$ cat src/rtl/qnna_tile_sched.sv
`timescale 1ns/1ps
// qnna_tile_sched: walks an M x N x K INT8 matmul over the QNNA MAC array in
// TILE x TILE output blocks, each covering K in KCHUNK-deep slices, issuing one
// tile command per slice and waiting for the array's completion.
module qnna_tile_sched #(
    parameter  int TILE   = 4,
    parameter  int KCHUNK = 8,
    parameter  int DIM_W  = 16,
    localparam int ML_W   = $clog2(TILE + 1),
    localparam int KL_W   = $clog2(KCHUNK + 1)
) (
    input  logic             wb_clk_i,
    input  logic             wb_rst_i,
    input  logic             start,
    input  logic             abort,
    input  logic [DIM_W-1:0] dim_m,
    input  logic [DIM_W-1:0] dim_n,
    input  logic [DIM_W-1:0] dim_k,
    input  logic             relu_en,
    input  logic             tile_done,
    output logic             tile_start,
    output logic [DIM_W-1:0] m_base,
    output logic [DIM_W-1:0] n_base,
    output logic [DIM_W-1:0] k_base,
    output logic [ML_W-1:0]  m_len,
    output logic [ML_W-1:0]  n_len,
    output logic [KL_W-1:0]  k_len,
    output logic             acc_clear,
    output logic             wr_back,
    output logic             relu_q,
    output logic             busy,
    output logic             done,
    output logic             err
);

    // One extra bit so base + step never wraps for dims near 2^DIM_W-1.
    localparam int AW = DIM_W + 1;

    typedef enum logic [2:0] {
        S_IDLE,
        S_ISSUE,
        S_WAIT,
        S_NEXT,
        S_FIN
    } state_t;

    state_t           state_q, state_d;
    logic [DIM_W-1:0] dm_q, dn_q, dk_q;
    logic             err_q;

    logic             start_acc;
    logic             load;
    logic             zero_dim;
    logic [AW-1:0]    m_nx, n_nx, k_nx;

    logic [DIM_W-1:0] dm_s, dn_s, dk_s;
    logic [AW-1:0]    rem_m, rem_n, rem_k;
    logic [ML_W-1:0]  m_len_d, n_len_d;
    logic [KL_W-1:0]  k_len_d;
    logic             acc_clear_d, wr_back_d;

    assign zero_dim = (dim_m == '0) || (dim_n == '0) || (dim_k == '0);

    // State register, latched job parameters and registered command fields.
    // The base outputs double as the m0/n0/k0 loop counters.
    always_ff @(posedge wb_clk_i or posedge wb_rst_i) begin
        if (wb_rst_i) begin
            state_q   <= S_IDLE;
            dm_q      <= '0;
            dn_q      <= '0;
            dk_q      <= '0;
            err_q     <= 1'b0;
            relu_q    <= 1'b0;
            m_base    <= '0;
            n_base    <= '0;
            k_base    <= '0;
            m_len     <= '0;
            n_len     <= '0;
            k_len     <= '0;
            acc_clear <= 1'b0;
            wr_back   <= 1'b0;
        end else begin
            state_q <= state_d;
            if (start_acc) begin
                dm_q   <= dim_m;
                dn_q   <= dim_n;
                dk_q   <= dim_k;
                relu_q <= relu_en;
                err_q  <= zero_dim;
            end
            if (load) begin
                m_base    <= m_nx[DIM_W-1:0];
                n_base    <= n_nx[DIM_W-1:0];
                k_base    <= k_nx[DIM_W-1:0];
                m_len     <= m_len_d;
                n_len     <= n_len_d;
                k_len     <= k_len_d;
                acc_clear <= acc_clear_d;
                wr_back   <= wr_back_d;
            end
        end
    end

    // Next-state logic and loop advance (K innermost, then N, then M).
    always_comb begin
        state_d   = state_q;
        start_acc = 1'b0;
        load      = 1'b0;
        m_nx      = {1'b0, m_base};
        n_nx      = {1'b0, n_base};
        k_nx      = {1'b0, k_base};
        case (state_q)
            S_IDLE: begin
                if (start) begin
                    start_acc = 1'b1;
                    load      = 1'b1;
                    m_nx      = '0;
                    n_nx      = '0;
                    k_nx      = '0;
                    state_d   = zero_dim ? S_FIN : S_ISSUE;
                end
            end
            S_ISSUE: state_d = S_WAIT;
            S_WAIT: begin
                if (tile_done) state_d = S_NEXT;
            end
            S_NEXT: begin
                state_d = S_ISSUE;
                k_nx    = {1'b0, k_base} + AW'(KCHUNK);
                if (k_nx >= {1'b0, dk_q}) begin
                    k_nx = '0;
                    n_nx = {1'b0, n_base} + AW'(TILE);
                    if (n_nx >= {1'b0, dn_q}) begin
                        n_nx = '0;
                        m_nx = {1'b0, m_base} + AW'(TILE);
                        if (m_nx >= {1'b0, dm_q}) state_d = S_FIN;
                    end
                end
                load = (state_d == S_ISSUE);
            end
            S_FIN:   state_d = S_IDLE;
            default: state_d = S_IDLE;
        endcase
        // Abort wins over everything, including a coincident tile_done.
        if (state_q != S_IDLE && abort) begin
            state_d = S_IDLE;
            load    = 1'b0;
        end
    end

    // Command field values for the slice about to be issued; dims come from
    // the inputs on the accepting cycle, from the latched copy afterwards.
    always_comb begin
        dm_s        = (state_q == S_IDLE) ? dim_m : dm_q;
        dn_s        = (state_q == S_IDLE) ? dim_n : dn_q;
        dk_s        = (state_q == S_IDLE) ? dim_k : dk_q;
        rem_m       = {1'b0, dm_s} - m_nx;
        rem_n       = {1'b0, dn_s} - n_nx;
        rem_k       = {1'b0, dk_s} - k_nx;
        m_len_d     = (rem_m >= AW'(TILE))   ? ML_W'(TILE)   : ML_W'(rem_m);
        n_len_d     = (rem_n >= AW'(TILE))   ? ML_W'(TILE)   : ML_W'(rem_n);
        k_len_d     = (rem_k >= AW'(KCHUNK)) ? KL_W'(KCHUNK) : KL_W'(rem_k);
        acc_clear_d = (k_nx == '0);
        wr_back_d   = ((k_nx + AW'(KCHUNK)) >= {1'b0, dk_s});
    end

    // Status strobes decoded from the state register.
    always_comb begin
        tile_start = (state_q == S_ISSUE);
        busy       = (state_q != S_IDLE);
        done       = (state_q == S_FIN);
        err        = (state_q == S_FIN) && err_q;
    end

endmodule

$ cat config.mk
export PLATFORM = asap7
export DESIGN_NAME = qnna_tile_sched
export DESIGN_NICKNAME = d
export VERILOG_FILES = /design/src/rtl/qnna_tile_sched.sv
export SDC_FILE = /design/constraint.sdc
export NUM_CORES = 1
export LEC_CHECK = 0
export BUFFER_PORTS_ARGS = -buffer_cell BUFx2_ASAP7_75t_R
export CAP_MARGIN = 20
export CORE_MARGIN = 1
export CORE_UTILIZATION = 55
export CORNER = TC
export DETAILED_ROUTE_END_ITERATION = 16
export GPL_ROUTABILITY_DRIVEN = 0
export GPL_TIMING_DRIVEN = 0
export PLACE_DENSITY = 0.82
export SYNTH_ARGS = -nofsm -noshare
export SYNTH_HDL_FRONTEND = slang
export SYNTH_SLANG_ARGS = --single-unit
$ cat constraint.sdc
# times in ps, capacitances in fF
create_clock -name wb_clk_i -period 1300 [get_ports wb_clk_i]
set_input_delay 130 -clock wb_clk_i [delete_from_list [all_inputs] [get_ports wb_clk_i]]
set_output_delay 130 -clock wb_clk_i [all_outputs]
set_load 2 [all_outputs]
==> metrics.txt <==
ys flop type=DFFASRHQNx1; H-Tree Depth=4; post-route ant nets=0; Compound-Gate Fraction of Synth Area=32.5%; Fmax achieved=0.945 GHz; unrepaired setup endpoints after global routing=no; area leader, netlist=DFFASRHQNx1; wire length on M4=960 um; standby leakage power=162 nW; Synth top area share=roughly 22%; via count=around 17000; power share of the clock group=about 7.3%; Port Buf Inserts=118; Core Area=342 um^2; WL M2=1.74 mm; minimum clock period=1058 ps; DR WL M3=2.62 mm; critical path's largest stage delay=85 ps; Ports=119; final setup violation count=0; Switching Fraction=a little under half; DP Cell Count=approximately 1900; Setup CP Type=reg -> reg; Worst-Skew Late Latency=88 ps; clk root buf=BUFx4; Hold Slack=57.9 ps; clock tree sinks=113; Tot GR Track Use=between 10% and 20%; final WL=5.52 mm; Die Y=20.7 um; DR top layer=M6; Worst R2R End=n_len[1]; fin util=63.1%; CP Launch Type=flip-flop; Placement Cell Area=between 200 and 250 um^2; critical path data arrival time=1124 ps; Yosys Warn Count=1; diode count=0; Final Hold Fails=0; hold depth=1; post-DP HPWL=4.35 mm; reg-to-reg slack, setup=242 ps; DRC viols=0; grt total ovfl=0; Worst Hold End=n_len[2]; largest net degree at the start of global routing=46; Post-Syn Area per Cell=between 0.1 and 0.15 um^2; clock skew=approximately 8.4 ps; R2R depth=26; CTS Buf Count=17; synth top area cells=DFFASRHQNx1 (22%), OA21x2 (8.5%), XNOR2x2 (6.4%); Initial Util=between 50% and 60%; synth unique cells=48; Seq/Total Area, Yosys=22.3%; critical path required time=1366 ps; largest family of logic cells by synthesized area=compound AO/OA/AOI/OAI gates; pwr/cell area=7900 mW/mm^2; Worst-Margin Slew=116 ps; ys async rst share=100%; Initial DRT Pass Iterations=4; vias in the first global route=14700; post-synthesis xor/xnor area fraction=9.55%; Gate Count Post-Synth=1549; MaxCap Viol Count=0; Worst Setup SP=k_base[7]; Die X=20.7 um; crit end category=flip-flop; die area=about 430 um^2; setup slack after layout=242 ps; site row count=68; peak supply drop=just over 2 mV; TNS Setup=0 ps; total power=1.70 mW; nets@finish=around 1900; fill count=between 1500 and 2000; status=completed; drt via density=8.75; Wirelength per Cell=2.84 um; reg-to-reg startpoint=k_base[7]; Adder-Cell Fraction of Synth Area=3.36%; kind of path behind the tightest hold check=reg -> reg; clk buf depth=2; Internal=901 uW; first-pass GRT wire length=8.18 mm; area grow syn2layout=12.3%; Seq cells post-synth=113; # Post-CTS Setup Buffers=0; Critical-path top delay cell=FAx1; Layout Cells excl Fill=1948; CTS tree=built; sw power=803 uW; cts-stage hold buffer count=0; initial drt markers=488; critical-path maximum fanout=10; share of cells above drive strength 1=44.4%; slew margin rel.=63.9%; Resize count post-CTS=0; post-place setup slack=262 ps; post-synthesis simple-gate area fraction=25.9%; Tcrit/Tclk final=approximately four fifths; Post-Syn Area=192 um^2; Post-Layout Inst Area=216 um^2; Reg power frac=12.6%; Clk pin slew, worst setup/hold paths=16 ps; hold path start=n_len[2]; Comb power frac=80.1%; Max Slew Vio Count=0
[Yosys cell counts, types with 2 or more instances]
library cell and number:
BUFx2 80, AO211x2 11, OA211x2 47, AND2x2 85, OA31x2 11, OR4x1 34
AND4x1 26, NAND3x1 6, DFFASRHQNx1 113, OR5x1 16, OA33x2 6, AO32x1 27
OA222x2 2, XOR2x2 33, XNOR2x1 4, AO21x1 103, MAJx2 43, NOR3x1 7
AOI21x1 30, AOI22x1 11, OA22x2 11, AOI211x1 7, OA21x2 160, AO31x2 7
OAI22x1 9, OAI21x1 27, AO222x2 2, OR2x2 60, AND3x1 37, AND5x1 9
AOI221x1 6, INVx1 126, AO221x1 23, NAND2x1 126, FAx1 4, OR3x1 65
NOR2x1 64, AO22x1 16, BUFx3 3, BUFx6f 5, OA221x2 4, XNOR2x2 77
[cells by family (layout without fill, tap and decap cells)]
logic type / after synthesis / in the layout
simple gates: 538 / 538
buf+inv: 214 / 365
xor+xnor: 114 / 114
compound gates: 522 / 522
other cells: 1 / 113
fa+ha+maj: 47 / 47
flops: 113 / 113
[how the worst max path moves through the flow]
| stage | end | depth (start not counted) |
|---|---|---|
| finish | n_len[1] | 26 |
| global placement | n_len[0] | 26 |
| global route | n_len[1] | 26 |
| CTS | n_len[1] | 26 |
| floorplan | n_len[0] | 26 |
| detailed placement | n_len[1] | 26 |
[cells in the final DEF (no fill, tap or decap), types with 7 or more instances in the layout]
cell type    count
AND2x2          85
AND3x1          37
AND4x1          26
AND5x1           9
AO211x2         11
AO21x1         103
AO221x1         23
AO22x1          16
AO31x2           7
AO32x1          27
AOI211x1         7
AOI21x1         30
AOI22x1         11
BUFx10          21
BUFx2          200
DFFASRHQNx1    113
INVx1          125
MAJx2           43
NAND2x1        126
NOR2x1          64
NOR3x1           7
OA211x2         47
OA21x2         160
OA22x2          11
OA31x2          11
OAI21x1         27
OAI22x1          9
OR2x2           60
OR3x1           65
OR4x1           34
OR5x1           16
TIEHIx1        113
XNOR2x2         77
XOR2x2          33
[registers in the layout, summed over array words and instances, names as in the netlist]
register / count
err_q: 1
k_base: 16
dn_q: 16
wr_back: 1
state_q: 3
dm_q: 16
dk_q: 16
n_len: 3
n_base: 16
acc_clear: 1
k_len: 4
m_len: 3
m_base: 16
relu_q: 1
[critical path: cells and delay by family, from the launching register on]
kind	cells	cell delay, ps
xor gates and xnor gates	1	26
DFF	1	60
AOI/OAI and AO/OA	9	303
adders and majority gates	2	130
and+or+nand+nor	10	373
buffers and inverters	4	131
[routing by layer]
layer / track usage, % / up-vias
M7: 0 / -
M6: 0 / 0
M5: 3.82 / 8
M4: 5.28 / 188
M3: 30.3 / 1698
M2: 34.9 / 9165
M1: - / 5977
[area by class of cell]
cell class / instances / area [um^2] / share of cell area [%]
Tap cell: 136 / 3.97 / 1.84
Clock inverter: 6 / 0.496 / 0.230
Buffer: 88 / 6.82 / 3.16
Timing Repair Buffer: 120 / 9.48 / 4.39
Tie cell: 113 / 4.94 / 2.29
Inverter: 126 / 5.54 / 2.57
Multi-Input combinational cell: 1221 / 137 / 63.5
Sequential cell: 113 / 42.8 / 19.9
Clock buffer: 25 / 4.71 / 2.18
[power groups by stage]
stage	clock (mW)	sequential, mW	combinational [mW]
2_1_floorplan	0	0.208	1.17
3_3_place_gp	0	0.215	1.33
3_5_place_dp	0	0.215	1.34
4_1_cts	0.123	0.213	1.35
5_1_grt	0.127	0.217	1.41
6_report	0.124	0.214	1.37
Power figures use the tool's default switching activity.
